File: src/rtl/add_rs_param.sv
// add_rs_param: parametrised add/sub reservation station with CDB snoop, age-ordered issue and ICC result broadcast.
// Optional dispatch-cycle CDB capture is enabled by defining ADD_RS_DISPATCH_BYPASS_EN.
module add_rs_param #(
    parameter int DATA_W   = 32,
    parameter int TAG_W    = 5,
    parameter int DEPTH    = 4,
    parameter int BASE_TAG = 0
) (
    input  logic              clk,
    input  logic              rst_n,
    input  logic              in_rs_enable,
    input  logic [5:0]        in_operator_type,
    input  logic [DATA_W-1:0] in_val_1,
    input  logic [DATA_W-1:0] in_val_2,
    input  logic [TAG_W-1:0]  in_tag_1,
    input  logic [TAG_W-1:0]  in_tag_2,
    input  logic              in_icc_c,
    output logic              out_rs_ready,
    output logic [TAG_W-1:0]  out_rs_tag,
    input  logic              in_CDB_broadcast,
    input  logic [TAG_W-1:0]  in_CDB_tag,
    input  logic [DATA_W-1:0] in_CDB_val,
    output logic              out_CDB_req,
    input  logic              in_CDB_grant,
    output logic [TAG_W-1:0]  out_CDB_tag,
    output logic [DATA_W-1:0] out_CDB_val,
    output logic [3:0]        out_ICC_flags,
    output logic              out_icc_valid
);
    localparam int IW = $clog2(DEPTH);
    localparam logic [TAG_W-1:0] INV = '1;
    typedef enum logic [2:0] {FREE, WAIT, READY, EXEC, DONE} st_t;

    st_t               r_st   [DEPTH];
    logic [TAG_W-1:0]  r_tag1 [DEPTH];
    logic [TAG_W-1:0]  r_tag2 [DEPTH];
    logic [DATA_W-1:0] r_v1   [DEPTH];
    logic [DATA_W-1:0] r_v2   [DEPTH];
    logic [DATA_W-1:0] r_res  [DEPTH];
    logic [3:0]        r_flg  [DEPTH];
    logic              r_sub  [DEPTH];
    logic              r_x    [DEPTH];
    logic              r_cc   [DEPTH];
    logic              r_cin  [DEPTH];
    // r_age[i][j] set means entry i was dispatched before entry j
    logic [DEPTH-1:0]  r_age  [DEPTH];
    logic              r_lock;
    logic [IW-1:0]     r_lock_idx;

    logic              w_free_any, w_rdy_any, w_done_any, w_accept, w_rdy_old, w_done_old;
    logic [IW-1:0]     w_free_idx, w_rdy_idx, w_done_idx, w_exec_idx, w_sel;
    logic [TAG_W-1:0]  w_t1, w_t2;
    logic [DATA_W-1:0] w_d1, w_d2, w_a, w_b, w_res;
    logic [DATA_W:0]   w_sum;
    logic              w_ci, w_c, w_v;
    logic              w_hit1 [DEPTH];
    logic              w_hit2 [DEPTH];

    always_comb begin
        w_free_any = 1'b0;
        w_free_idx = '0;
        w_rdy_any  = 1'b0;
        w_rdy_idx  = '0;
        w_done_any = 1'b0;
        w_done_idx = '0;
        w_exec_idx = '0;
        w_rdy_old  = 1'b0;
        w_done_old = 1'b0;
        for (int i = DEPTH-1; i >= 0; i--)
            if (r_st[i] == FREE) begin
                w_free_any = 1'b1;
                w_free_idx = IW'(i);
            end
        for (int i = 0; i < DEPTH; i++) begin
            w_rdy_old  = r_st[i] == READY;
            w_done_old = r_st[i] == DONE;
            for (int j = 0; j < DEPTH; j++) begin
                if (r_st[j] == READY && r_age[j][i]) w_rdy_old = 1'b0;
                if (r_st[j] == DONE && r_age[j][i]) w_done_old = 1'b0;
            end
            if (w_rdy_old) begin
                w_rdy_any = 1'b1;
                w_rdy_idx = IW'(i);
            end
            if (w_done_old) begin
                w_done_any = 1'b1;
                w_done_idx = IW'(i);
            end
            if (r_st[i] == EXEC) w_exec_idx = IW'(i);
            w_hit1[i] = r_st[i] == WAIT && in_CDB_broadcast && r_tag1[i] != INV && r_tag1[i] == in_CDB_tag;
            w_hit2[i] = r_st[i] == WAIT && in_CDB_broadcast && r_tag2[i] != INV && r_tag2[i] == in_CDB_tag;
        end
    end

`ifdef ADD_RS_DISPATCH_BYPASS_EN
    assign w_t1 = (in_CDB_broadcast && in_tag_1 != INV && in_tag_1 == in_CDB_tag) ? INV : in_tag_1;
    assign w_t2 = (in_CDB_broadcast && in_tag_2 != INV && in_tag_2 == in_CDB_tag) ? INV : in_tag_2;
    assign w_d1 = (in_tag_1 != w_t1) ? in_CDB_val : in_val_1;
    assign w_d2 = (in_tag_2 != w_t2) ? in_CDB_val : in_val_2;
`else
    assign w_t1 = in_tag_1;
    assign w_t2 = in_tag_2;
    assign w_d1 = in_val_1;
    assign w_d2 = in_val_2;
`endif

    assign w_accept = in_rs_enable && w_free_any && !in_operator_type[5] && in_operator_type[1:0] == 2'b00;
    assign w_a      = r_v1[w_exec_idx];
    assign w_b      = r_v2[w_exec_idx];
    assign w_ci     = r_x[w_exec_idx] & r_cin[w_exec_idx];
    // the extra top bit is carry for ADD and borrow for SUB
    assign w_sum    = r_sub[w_exec_idx] ? {1'b0, w_a} - {1'b0, w_b} - (DATA_W+1)'(w_ci)
                                        : {1'b0, w_a} + {1'b0, w_b} + (DATA_W+1)'(w_ci);
    assign w_res    = w_sum[DATA_W-1:0];
    assign w_c      = w_sum[DATA_W];
    assign w_v      = r_sub[w_exec_idx] ? (w_a[DATA_W-1] != w_b[DATA_W-1]) && (w_res[DATA_W-1] != w_a[DATA_W-1])
                                        : (w_a[DATA_W-1] == w_b[DATA_W-1]) && (w_res[DATA_W-1] != w_a[DATA_W-1]);

    // once presented without a grant, the chosen entry stays on the bus even if an older one completes
    assign w_sel         = r_lock ? r_lock_idx : w_done_idx;
    assign out_CDB_req   = w_done_any;
    assign out_CDB_tag   = w_done_any ? TAG_W'(BASE_TAG) + TAG_W'(w_sel) : INV;
    assign out_CDB_val   = w_done_any ? r_res[w_sel] : '0;
    assign out_ICC_flags = w_done_any ? r_flg[w_sel] : 4'd0;
    assign out_icc_valid = w_done_any && r_cc[w_sel];
    assign out_rs_ready  = w_free_any;
    assign out_rs_tag    = TAG_W'(BASE_TAG) + TAG_W'(w_free_idx);

    always_ff @(posedge clk or negedge rst_n) begin
        if (!rst_n) begin
            for (int i = 0; i < DEPTH; i++) begin
                r_st[i]  <= FREE;
                r_age[i] <= '0;
            end
            r_lock     <= 1'b0;
            r_lock_idx <= '0;
        end else begin
            for (int i = 0; i < DEPTH; i++)
                case (r_st[i])
                    FREE:    if (w_accept && w_free_idx == IW'(i)) r_st[i] <= (w_t1 == INV && w_t2 == INV) ? READY : WAIT;
                    WAIT:    if ((w_hit1[i] || r_tag1[i] == INV) && (w_hit2[i] || r_tag2[i] == INV)) r_st[i] <= READY;
                    READY:   if (w_rdy_any && w_rdy_idx == IW'(i)) r_st[i] <= EXEC;
                    EXEC:    r_st[i] <= DONE;
                    DONE:    if (in_CDB_grant && w_sel == IW'(i)) r_st[i] <= FREE;
                    default: r_st[i] <= FREE;
                endcase
            if (w_accept) begin
                for (int j = 0; j < DEPTH; j++) r_age[j][w_free_idx] <= 1'b1;
                r_age[w_free_idx] <= '0;
            end
            r_lock     <= w_done_any && !in_CDB_grant;
            r_lock_idx <= w_sel;
        end
    end

    always_ff @(posedge clk) begin
        for (int i = 0; i < DEPTH; i++) begin
            if (r_st[i] == FREE && w_accept && w_free_idx == IW'(i)) begin
                r_tag1[i] <= w_t1;
                r_tag2[i] <= w_t2;
                r_v1[i]   <= w_d1;
                r_v2[i]   <= w_d2;
                r_sub[i]  <= in_operator_type[2];
                r_x[i]    <= in_operator_type[3];
                r_cc[i]   <= in_operator_type[4];
                r_cin[i]  <= in_icc_c;
            end else begin
                if (w_hit1[i]) begin
                    r_tag1[i] <= INV;
                    r_v1[i]   <= in_CDB_val;
                end
                if (w_hit2[i]) begin
                    r_tag2[i] <= INV;
                    r_v2[i]   <= in_CDB_val;
                end
            end
            if (r_st[i] == EXEC) begin
                r_res[i] <= w_res;
                r_flg[i] <= {w_c, w_v, w_res == '0, w_res[DATA_W-1]};
            end
        end
    end
endmodule

File: config.mk
export PLATFORM = asap7
export DESIGN_NAME = add_rs_param
export DESIGN_NICKNAME = d
export VERILOG_FILES = /design/src/rtl/add_rs_param.sv
export SDC_FILE = /design/constraint.sdc
export NUM_CORES = 1
export LEC_CHECK = 0
export CORE_ASPECT_RATIO = 0.6
export CORE_MARGIN = 2.5
export CORE_UTILIZATION = 58
export CORNER = TC
export DETAILED_ROUTE_END_ITERATION = 8
export DONT_BUFFER_PORTS = 1
export PLACE_DENSITY = 0.79
export REMOVE_ABC_BUFFERS = 1
export SLEW_MARGIN = 25
export SYNTH_ARGS = -nofsm -noshare
export SYNTH_HDL_FRONTEND = slang
export SYNTH_SLANG_ARGS = --single-unit
File: constraint.sdc
# times in ps, capacitances in fF
create_clock -name clk -period 870 [get_ports clk]
set_input_delay 43.5 -clock clk [delete_from_list [all_inputs] [get_ports clk]]
set_output_delay 43.5 -clock clk [all_outputs]
set_load 2 [all_outputs]
======== After elaboration in Yosys (flattened, before gate mapping) ========
Memory sizes are Yosys's and may differ from the RTL's.
Index checks and enable logic that the tools add are counted.
storage, ports and cells
  register bits after elaboration ......... 31
  bits in writable memories ............... 456
  input port bits ......................... 123
  output and inout bits ................... 49
  memories kept ........................... 10
cells by class
  add/subtract/negate cells ............... 4
  $lt $le $gt $ge ......................... 4
  eq/ne operators ......................... 70
  muxes and demuxes ....................... 180
  bitwise gates (word level) .............. 24
  reduce and logical (&&, ||, !) cells .... 121
memory list
  memory       depth  bits a word  read ports  clocked after Yosys merged registers in  wr ports  RTL line  text
  r_res        4      32           1           0                                        4         39        logic [DATA_W-1:0] r_res [DEPTH];
  r_v1         4      32           1           0                                        4         37        logic [DATA_W-1:0] r_v1 [DEPTH];
  r_v2         4      32           1           0                                        4         38        logic [DATA_W-1:0] r_v2 [DEPTH];
  r_tag1       4      5            4           0                                        4         35        logic [TAG_W-1:0] r_tag1 [DEPTH];
  r_tag2       4      5            4           0                                        4         36        logic [TAG_W-1:0] r_tag2 [DEPTH];
  r_flg        4      4            1           0                                        4         40        logic [3:0] r_flg [DEPTH];
  +4 memories  --     --           --          --                                       --        --
operators by type and width
  kind                                                                     count
  32-bit 2-to-1 mux                                                        9
  1-bit 2-to-1 mux                                                         113
  1-bit logical AND                                                        86
  3-bit one-hot mux with 5 select lines                                    4
  5-bit == test, second input constant                                     10
  2-bit 2-to-1 mux                                                         24
  3-bit 2-to-1 mux                                                         16
  5-bit 2-to-1 mux                                                         9
  5-bit == test                                                            8
  5-bit inequality test, second input constant                             8
  32-bit by 32-bit adder with 33-bit output                                1
  33-bit by 1-bit adder with 33-bit output                                 1
  33-bit 2-to-1 mux                                                        1
  32-bit by 32-bit subtractor with 33-bit output                           1
  33-bit by 1-bit subtractor with 33-bit output                            1
  32-bit logical NOT                                                       1
  2-bit by 1-bit inequality test with 1-bit output, second input constant  15
  3-bit by 2-bit == test with 1-bit output, second input constant          8
  16-bit bitwise AND                                                       1
  16-bit NOT                                                               1
  1-bit bitwise OR                                                         16
  4-bit bitwise OR                                                         4
  4-bit AND reduction                                                      4
  2-bit == test, second input constant                                     6
  20 further kinds                                                         55

======== Logic depth before layout (Yosys ltp) ========
Gate-level depths: netlist of run 1.
  depth in word-level cells ............... 16
  mapped depth ............................ 25

======== Worst setup path after synthesis of run 1 ========
OpenSTA, ideal clock, no wires.
  path kind ............................... register to register
  start point ............................. register r_st[8] (netlist name)
  end point ............................... memory r_flg[1][1]
  library setup time ...................... 20.8 ps
  data arrival time ....................... 842.4 ps
  required time ........................... 849.2 ps
  setup slack ............................. 6.8 ps
  cell stages (with the launch flop) ...... 25
  path buffers ............................ 4
  clock period less this slack ............ 863.2 ps
  cell sequence ........................... DFFASRHQNx1 -> BUFx2 -> BUFx2 -> BUFx2 -> BUFx2 -> AND2x2 -> OR3x1 -> AO21x1 -> AO21x1 -> NAND2x1 -> FAx1 -> INVx1 -> FAx1 -> INVx1 -> MAJx2 -> MAJx2 -> AO32x1 -> AO221x1 -> AO211x2 -> XNOR2x2 -> OA211x2 -> OR5x1 -> OR5x1 -> OR5x1 -> OAI22x1
RTL lines
  item                               RTL line  text
  from (decl)                        34        st_t r_st [DEPTH];
  from (signal, indexed assignment)  140       FREE: if (w_accept && w_free_idx == IW'(i)) r_st[i] <= (w_t1 == INV && w_t2 == INV) ? READY : WAIT;
  to (decl)                          40

==> results.py, run 1 <==
metrics = {
    "timing": {
        "tightest_slew_ps": 251,
        "finalSetupViolations": 0,
        "max_clock_freq_ghz": 1.21,
        "finalCriticalPeriod_ps": 830,
        "finalClockSkew_ps": 14.6,
        "hold_violations": 1,
        "finalCritPeriodShare_pct": 95.4,
        "tns_ps": 0,
        "rsz0062_at_grt": "no",
        "slew_viol_final": 0,
        "holdWs_ps": -0.379,
        "max_slew_margin_pct": 21.7,
    },
    "cts": {
        "cts_tree": "built",
        "ctsHoldBuffers": 532,
        "clockBufferDepth": 3,
        "clkSlewWorstSetupHoldPaths_ps": 23,
        "clock_latency_ps": 106,
        "root_buffer": "BUFx8",
        "cts.sinks": 483,
        "cts_inserted_buffers": 25,
        "postCtsSetupBuffers": 0,
        "htree_levels": 1,
        "cts_resized": 0,
    },
    "synthesis": {
        "synth_simple_gate_area_share_pct": 22.7,
        "synth-xor-area-share_pct": 4.47,
        "netlist_area_um2": 457,
        "synth_seq_cells": 483,
        "yosys.area_share.adder_pct": 0.753,
        "yosysWarnings": 1,
        "yosys.cell_types.count": 56,
        "ys_dominant_reg_cell": "DFFHQNx1",
        "syn_avg_cell_area_um2": 0.126,
        "synthArstFlopShare_pct": 6.42,
        "synth_comb_area_leader": "compound AO/OA/AOI/OAI gates",
        "syn-instance-count": 3620,
        "synth-compound-area-share_pct": 33.0,
        "ys_seq_area_share_pct": 31.4,
    },
    "drt": {
        "wl_m3_um": 5580,
        "ant_nets": 0,
        "wire_per_inst_um": 3.24,
        "drc": 0,
        "wl_m4_um": 3220,
        "wl_um": 13700,
        "drt-m2-wl_um": 4370,
        "vias_per_cell": 9.20,
        "vias": 38800,
        "firstDrtPassIters": 5,
        "drt_iter0_drc": 1422,
    },
    "floorplan": {
        "die_area_um2": 1100,
        "core_area_um2": 772,
        "start_util_pct": 59.2,
        "die_width_um": 41.2,
        "rows": 79,
        "die_h_um": 26.7,
        "io_pins": 172,
    },
    "setup_path": {
        "arrival_ps": 911,
        "path_buf_inv": 2,
        "critPathKind": "reg2reg",
        "cp.required_ps": 951,
        "end_kind": "register",
        "crit_path_max_incr_delay_ps": 83,
        "critPathMostFrequentCell": "OR5x1",
        "cp_slowest_cell": "DFFASRHQNx1",
        "path_max_fanout": 9,
        "start_kind": "register",
        "cp_top_family": "simple AND/OR/NAND/NOR gates",
        "path_cells": "NOR2x1 > NAND2x1 > OR3x1 > AO21x1 > AO21x1 > NAND2x1 > FAx1 > INVx1 > FAx1 > INVx1 > MAJx2 > MAJx2 > AO32x1 > AO221x1 > AO211x2 > XNOR2x2 > OA211x2 > OR5x1 > OR5x1 > OR5x1 > OAI22x1",
    },
    "layout": {
        "finish.instance_area_um2": 500,
        "final_common_cell": "BUFx2",
        "diodes": 0,
        "final_nets": 4132,
        "layout-drive-gt1-share_pct": 37.9,
        "post-route-util_pct": 64.8,
        "layout_common_cells": "BUFx2, DFFHQNx1, AO21x1",
        "synthToLayoutAreaGrowth_pct": 9.47,
    },
    "placement": {
        "dp_hpwl_um": 9130,
        "dpl_cell_area_um2": 448,
        "io_buffers": 0,
        "routabilityCongestion": 0.654,
    },
    "worst_hold_path": {
        "hold_path_class": "in2reg",
    },
    "run": {
        "max-cap-violations": 0,
    },
    "status": {
        "status": "complete, but fails checks",
        "failed_checks": "negative hold slack",
    },
    "global_route": {
        "grt_use_total_pct": 14.1,
        "grt_pass1_vias": 32900,
        "grt_start_max_net_pins": 130,
        "grt_remaining_overflow": 0,
        "grt_pass1_wl_um": 19700,
    },
}
synthesized netlist by cell type, types with 91 or more instances:
master    number  area, um^2
NAND2x1      323        28.3
AO221x1      146        21.3
AND2x2       168        14.7
NOR2x1       283        24.8
AO21x1       408        35.7
OA21x2       219        22.4
AND3x1       106        9.27
BUFx2        259        18.9
AO32x1        91        10.6
DFFHQNx1     452         132
INVx1        264        11.5
OA211x2      127        14.8
stage by stage:
step           instances  hold WS [ps]  worst slack [ps]
2_1_floorplan       3360          22.3              -376
3_3_place_gp        3622          23.8              69.2
3_5_place_dp        3625          23.8              62.3
4_1_cts             4202        0.0970              51.0
5_1_grt             4221        0.0386              21.0
6_report            4221        -0.379              40.3
final timing paths:
check	start	end	slack, ps	depth (start not counted)
max	r_st[6]	r_flg[0][1]	40	21
min	in_val_1[1]	r_v1[0][1]	-0.4	4
max reg2reg	r_st[6]	r_flg[0][1]	40	21
min reg2reg	r_flg[1][1]	r_flg[1][1]	53	1
max in group asynchronous	rst_n	r_st[4]	820	4
min in group asynchronous	rst_n	r_age[13]	12	4
sequential cells by signal, summed over array words and instances, names as in the netlist:
| signal | cells |
|---|---|
| r_v1 | 128 |
| r_age | 16 |
| r_lock_idx | 2 |
| r_cc | 4 |
| r_tag1 | 20 |
| r_v2 | 128 |
| r_tag2 | 20 |
| r_x | 4 |
| r_res | 124 |
| r_lock | 1 |
| r_st | 12 |
| r_cin | 4 |
| r_sub | 4 |
| r_flg | 16 |
cell type report:
class	count	area [um^2]
clock buffer	37	9.30
clock inverter	8	1.34
fill	3859	272
inverter	267	11.8
multi-input combinational	2576	278
sequential	483	144
tap	198	5.77
tie	34	1.49
timing repair buffer	618	48.6
cells by family (layout without fill, tap and decap cells):
logic type / after synthesis / in the layout
AOI/OAI and AO/OA: 1276 / 1276
adders and majority gates: 24 / 24
DFF: 483 / 483
and+or+nand+nor: 1149 / 1149
xor gates and xnor gates: 127 / 127
other: 2 / 34
buffers and inverters: 559 / 930
routing by layer:
| metal | track usage (%) | vias to the layer above | part of all wire [%] |
|---|---|---|---|
| M7 | 0 | - | 0 |
| M6 | 0.259 | 0 | 0.44 |
| M5 | 2.37 | 50 | 3.2 |
| M4 | 8.87 | 517 | 24 |
| M3 | 24.4 | 4421 | 41 |
| M2 | 33.5 | 20100 | 32 |
| M1 | - | 13700 | - |
worst register-to-register path, stage delays in order, from the launching register on:
cell and delay (ps):
DFFASRHQNx1 83, NOR2x1 37, NAND2x1 42, OR3x1 38, AO21x1 24, AO21x1 24, NAND2x1 27, FAx1 30
INVx1 28, FAx1 22, INVx1 20, MAJx2 27, MAJx2 30, AO32x1 36, AO221x1 46, AO211x2 38
XNOR2x2 34, OA211x2 42, OR5x1 50, OR5x1 47, OR5x1 65, OAI22x1 21
Power of run 1 is not shown: default switching activity piles up to over one toggle a cycle in this logic, so the estimate is an artifact.
==> run 2, diff against run 1 <==
- CAP_MARGIN: default -> 25
- RECOVER_POWER: default -> 25
==> run 2 against run 1 <==
The flow now finishes without violations. Setup slack improved by 0.28 ps. Sequential share of layout area barely moved. Utilization hardly changed. Wire length is essentially flat. Register-to-register slack barely moved. First-iteration DRC count fell by 0.77%. Critical path type unchanged. Via count rose by 0.11%. Worst hold slack gained 1.8 ps. Global-route usage unchanged. Cell area about the same. Die area stayed put. Critical endpoint unchanged.
==> results.py, run 2 (same netlist as run 1, synthesis figures left out) <==
metrics = {
    "drt": {
        "ant_nets": 0,
        "wire_per_inst_um": 3.24,
        "vias": 38900,
        "drt_iter0_drc": 1411,
        "drc": 0,
        "wl_um": 13700,
        "vias_per_cell": 9.21,
        "firstDrtPassIters": 7,
    },
    "timing": {
        "rsz0062_at_grt": "no",
        "finalCriticalPeriod_ps": 829,
        "hold_violations": 0,
        "finalCritPeriodShare_pct": 95.3,
        "finalClockSkew_ps": 13.8,
        "slew_viol_final": 0,
        "max_slew_margin_pct": 12.8,
        "max_clock_freq_ghz": 1.21,
        "tightest_slew_ps": 279,
        "finalSetupViolations": 0,
    },
    "floorplan": {
        "rows": 79,
        "die_width_um": 41.2,
        "core_area_um2": 772,
        "die_area_um2": 1100,
        "io_pins": 172,
        "start_util_pct": 59.2,
        "die_h_um": 26.7,
    },
    "global_route": {
        "grt_pass1_vias": 32900,
        "grt_start_max_net_pins": 130,
        "grt_remaining_overflow": 0,
        "grt_pass1_wl_um": 19700,
        "grt_use_total_pct": 14.1,
    },
    "layout": {
        "multi_input_area_um2": 278,
        "diodes": 0,
        "layout_common_cells": "BUFx2, DFFHQNx1, AO21x1",
        "final_cells": 4221,
        "final_nets": 4132,
        "synthToLayoutAreaGrowth_pct": 9.41,
        "top_regs": "r_v1: 128 flops, r_v2: 128 flops, r_res: 124 flops",
        "nFillCells": 3869,
        "layout-drive-gt1-share_pct": 37.9,
        "final_common_cell": "BUFx2",
        "register_area_um2": 144,
    },
    "status": {
        "status": "finished, final reports clean",
    },
    "placement": {
        "io_buffers": 0,
        "dp_hpwl_um": 9130,
        "placedCellCount": 3625,
        "routabilityCongestion": 0.654,
    },
    "cts": {
        "cts_resized": 0,
        "clock_latency_ps": 106,
        "cts_tree": "built",
        "clkSlewWorstSetupHoldPaths_ps": 20,
        "clockBufferDepth": 3,
        "root_buffer": "BUFx8",
        "htree_levels": 1,
        "cts.sinks": 483,
        "cts_inserted_buffers": 25,
    },
    "setup_path": {
        "path_max_fanout": 24,
        "arrival_ps": 911,
        "critPathKind": "reg2reg",
        "end_kind": "register",
        "cp.required_ps": 951,
        "start_kind": "register",
    },
    "run": {
        "max-cap-violations": 0,
    },
    "worst_hold_path": {
        "hold_path_class": "in2reg",
    },
}
## run 2: final cells by class
class,instances,share of cell area [%]
clock inverter,8,0.268
timing repair buffer,618,9.67
sequential,483,28.7
tap,198,1.15
inverter,267,2.35
multi-input combinational,2576,55.7
clock buffer,37,1.86
tie,34,0.297
## run 2: final timing paths
check                         endpoint  depth (start not counted)  slack [ps]           start
max                        r_flg[0][1]                         16          41         r_st[6]
min                        r_v1[3][24]                          4           1  in_CDB_val[24]
max reg2reg                r_flg[0][1]                         16          41         r_st[6]
min reg2reg                r_flg[1][1]                          1          53     r_flg[1][1]
max in group asynchronous     r_age[7]                          4         820           rst_n
min in group asynchronous    r_age[13]                          4          11           rst_n
## run 2: critical path, cell delays in order (launching register included)
cell and delay [ps]:
DFFASRHQNx1 81, NOR2x1 36, NAND2x1 51, BUFx3 49, AO21x1 35, AOI221x1 48
XNOR2x2 59, XNOR2x2 50, AND2x2 29, AOI221x1 29, OAI21x1 22, OA211x2 42
OR5x1 66, OR5x1 47, OR5x1 47, OR5x1 65, OAI22x1 21
## run 2: metrics by stage
stage / hold slack [ps] / worst slack, ps / TNS (ps) / utilization, % / cell area (um^2)
2_1_floorplan: 22.3 / -376 / -38577 / - / 435
3_3_place_gp: 23.8 / 69.2 / 0 / 58.0 / 447
3_5_place_dp: 23.8 / 62.3 / 0 / 58.1 / 448
4_1_cts: 0.0970 / 51.0 / 0 / 64.5 / 497
5_1_grt: 0.0386 / 21.0 / 0 / 64.8 / 500
6_report: 1.38 / 40.6 / 0 / 64.8 / 500
## run 2: repair_timing
| action | in CTS | in global routing |
|---|---|---|
| setup endpoints to repair | 0 | 0 |
| setup buffers | 0 | 0 |
| endpoints found under the hold margin | 349 | 12 |
| hold buffers | 532 | 11 |
## run 2: layer usage
metal	up-vias	track usage, %	wire (um)
M7	-	0	0
M2	20200	33.5	4390
M6	0	0.259	54
M4	539	8.87	3200
M5	38	2.37	446
M3	4408	24.4	5590
M1	13700	-	-
Power of run 2 is left out for the same reason.
==> run 3, diff against run 2 <==
- REMOVE_ABC_BUFFERS: 1 -> default
==> run 3 against run 2 <==
The flow now finishes with violations (max-slew violations, negative setup slack). Worst hold slack better by 1.5 ps. Clock skew is 1.0 ps lower. Setup slack worse by 47 ps. Die area stayed put. Global-route usage is 0.31 points lower. Sequential share of layout area is 0.089 points higher. Register-to-register slack worse by 47 ps. Critical path depth stayed put. Clock-buffer cell count is 1 higher. Cell area is 0.31% lower. Fmax is 5.4% lower. Final cell count is 0.50% lower. Highest routed layer is now M7.
==> results.py, run 3 (same netlist as run 1, synthesis figures left out) <==
metrics = {
    "status": {
        "status": "complete, but fails checks",
        "failed_checks": "max-slew violations, negative setup slack",
    },
    "setup_path": {
        "regToRegStartpoint": "r_st[0]",
        "startpoint": "r_st[0]",
        "critPathKind": "reg2reg",
        "path_max_fanout": 79,
        "r2r_end": "r_flg[1][1]",
        "arrival_ps": 962,
        "reg2reg_setup_slack_ps": -7,
        "rr_worst_depth": 16,
        "crit_end": "r_flg[1][1]",
        "end_kind": "register",
        "start_kind": "register",
        "cp.required_ps": 956,
    },
    "cts": {
        "cts.sinks": 483,
        "cts_tree": "built",
        "clock_latency_ps": 104,
        "clkSlewWorstSetupHoldPaths_ps": 20,
        "clockBufferDepth": 3,
        "htree_levels": 1,
        "root_buffer": "BUFx8",
        "cts_inserted_buffers": 24,
        "cts_resized": 0,
    },
    "timing": {
        "rsz0062_at_grt": "no",
        "tns_ps": -21.3,
        "finalCritPeriodShare_pct": 101,
        "max_clock_freq_ghz": 1.14,
        "max_slew_margin_pct": -31.4,
        "finalCriticalPeriod_ps": 877,
        "timing.final.ws_setup_ps": -6.64,
        "finalSetupViolations": 4,
        "hold_violations": 0,
        "tightest_slew_ps": 420,
        "slew_viol_final": 136,
        "finalClockSkew_ps": 12.8,
    },
    "layout": {
        "multi_input_area_um2": 278,
        "diodes": 0,
        "final_nets": 4111,
        "post-route-util_pct": 64.6,
        "final_cells": 4200,
        "nFillCells": 3670,
        "layout-drive-gt1-share_pct": 37.6,
        "top_regs": "r_v1: 128 flops, r_v2: 128 flops, r_res: 124 flops",
        "register_area_um2": 144,
        "synthToLayoutAreaGrowth_pct": 9.07,
        "layout_common_cells": "BUFx2, DFFHQNx1, AO21x1",
        "final_common_cell": "BUFx2",
    },
    "placement": {
        "placedCellCount": 3630,
        "io_buffers": 0,
        "dp_slack_ps": 49.1,
        "dp_hpwl_um": 8930,
        "routabilityCongestion": 0.628,
    },
    "floorplan": {
        "die_area_um2": 1100,
        "io_pins": 172,
        "die_width_um": 41.2,
        "core_area_um2": 772,
        "rows": 79,
        "die_h_um": 26.7,
        "start_util_pct": 59.2,
    },
    "drt": {
        "firstDrtPassIters": 5,
        "ant_nets": 0,
        "wl_um": 13400,
        "drc": 0,
        "vias_per_cell": 9.24,
        "wire_per_inst_um": 3.19,
        "drt_iter0_drc": 1275,
        "vias": 38800,
    },
    "worst_hold_path": {
        "hold_path_class": "in2reg",
    },
    "global_route": {
        "grt_remaining_overflow": 0,
        "grt_pass1_vias": 33600,
        "grt_pass1_wl_um": 19400,
        "grt_use_total_pct": 13.8,
        "grt_start_max_net_pins": 81,
    },
    "run": {
        "max-cap-violations": 0,
    },
}
-- run 3: cell count changes in the layout (fill, tap and decap cells not counted), sizes merged --
cell | previous run | this run
INV | 273 | 271
BUF | 655 | 636
-- run 3: critical path, stage by stage (launching register included) --
cell	delay, ps
DFFASRHQNx1	94
INVx1	23
AND3x1	39
BUFx10	42
NAND2x1	63
AOI221x1	55
OA211x2	59
AOI211x1	36
OA21x2	33
OA21x2	32
OAI21x1	20
OA211x2	44
OR5x1	61
OR5x1	45
OR5x1	57
OR5x1	67
OAI22x1	22
-- run 3: how the worst min path moves through the flow --
| stage | startpoint | endpoint | slack [ps] | cells after the start |
|---|---|---|---|---|
| 5_1_grt | in_val_2[18] | r_v2[3][18] | 0.3 | 4 |
| 3_3_place_gp | rst_n | r_age[7] | 23 | 0 |
| 2_1_floorplan | rst_n | r_age[0] | 22 | 0 |
| 6_report | in_val_2[22] | r_v2[3][22] | 3 | 4 |
| 4_1_cts | in_val_1[12] | r_v1[0][12] | 0.3 | 4 |
| 3_5_place_dp | rst_n | r_age[7] | 23 | 0 |
-- run 3: metal layers --
metal / part of all wire, % / global-route usage (%) / wire length [um]
M6: 0.11 / 0 / 15
M2: 31 / 31.6 / 4130
M5: 4.8 / 3.28 / 650
M7: 0.022 / 0 / 3
M4: 19 / 5.43 / 2540
M3: 45 / 26.8 / 6080
-- run 3: cell type report --
class	instances	area share, %
inverters	267	2.36
tie cells	34	0.298
clock inverters	6	0.208
repair buffers	598	9.25
well taps	198	1.16
multi-input cells	2576	55.9
flip-flops and latches	483	28.8
clock buffers	38	2.07
-- run 3: per-stage QoR --
stage / hold slack, ps / area [um^2]
after floorplan: 22.3 / 458
after global placement: 23.3 / 447
after detailed placement: 23.3 / 448
after CTS: 0.251 / 497
after global routing: 0.294 / 498
final: 2.91 / 498
-- run 3: what timing repair did --
action	4_1_cts	5_1_grt
setup buffers	0	0
hold buffers	518	1
hold endpoints to repair	350	1
Power of run 3 is left out for the same reason.
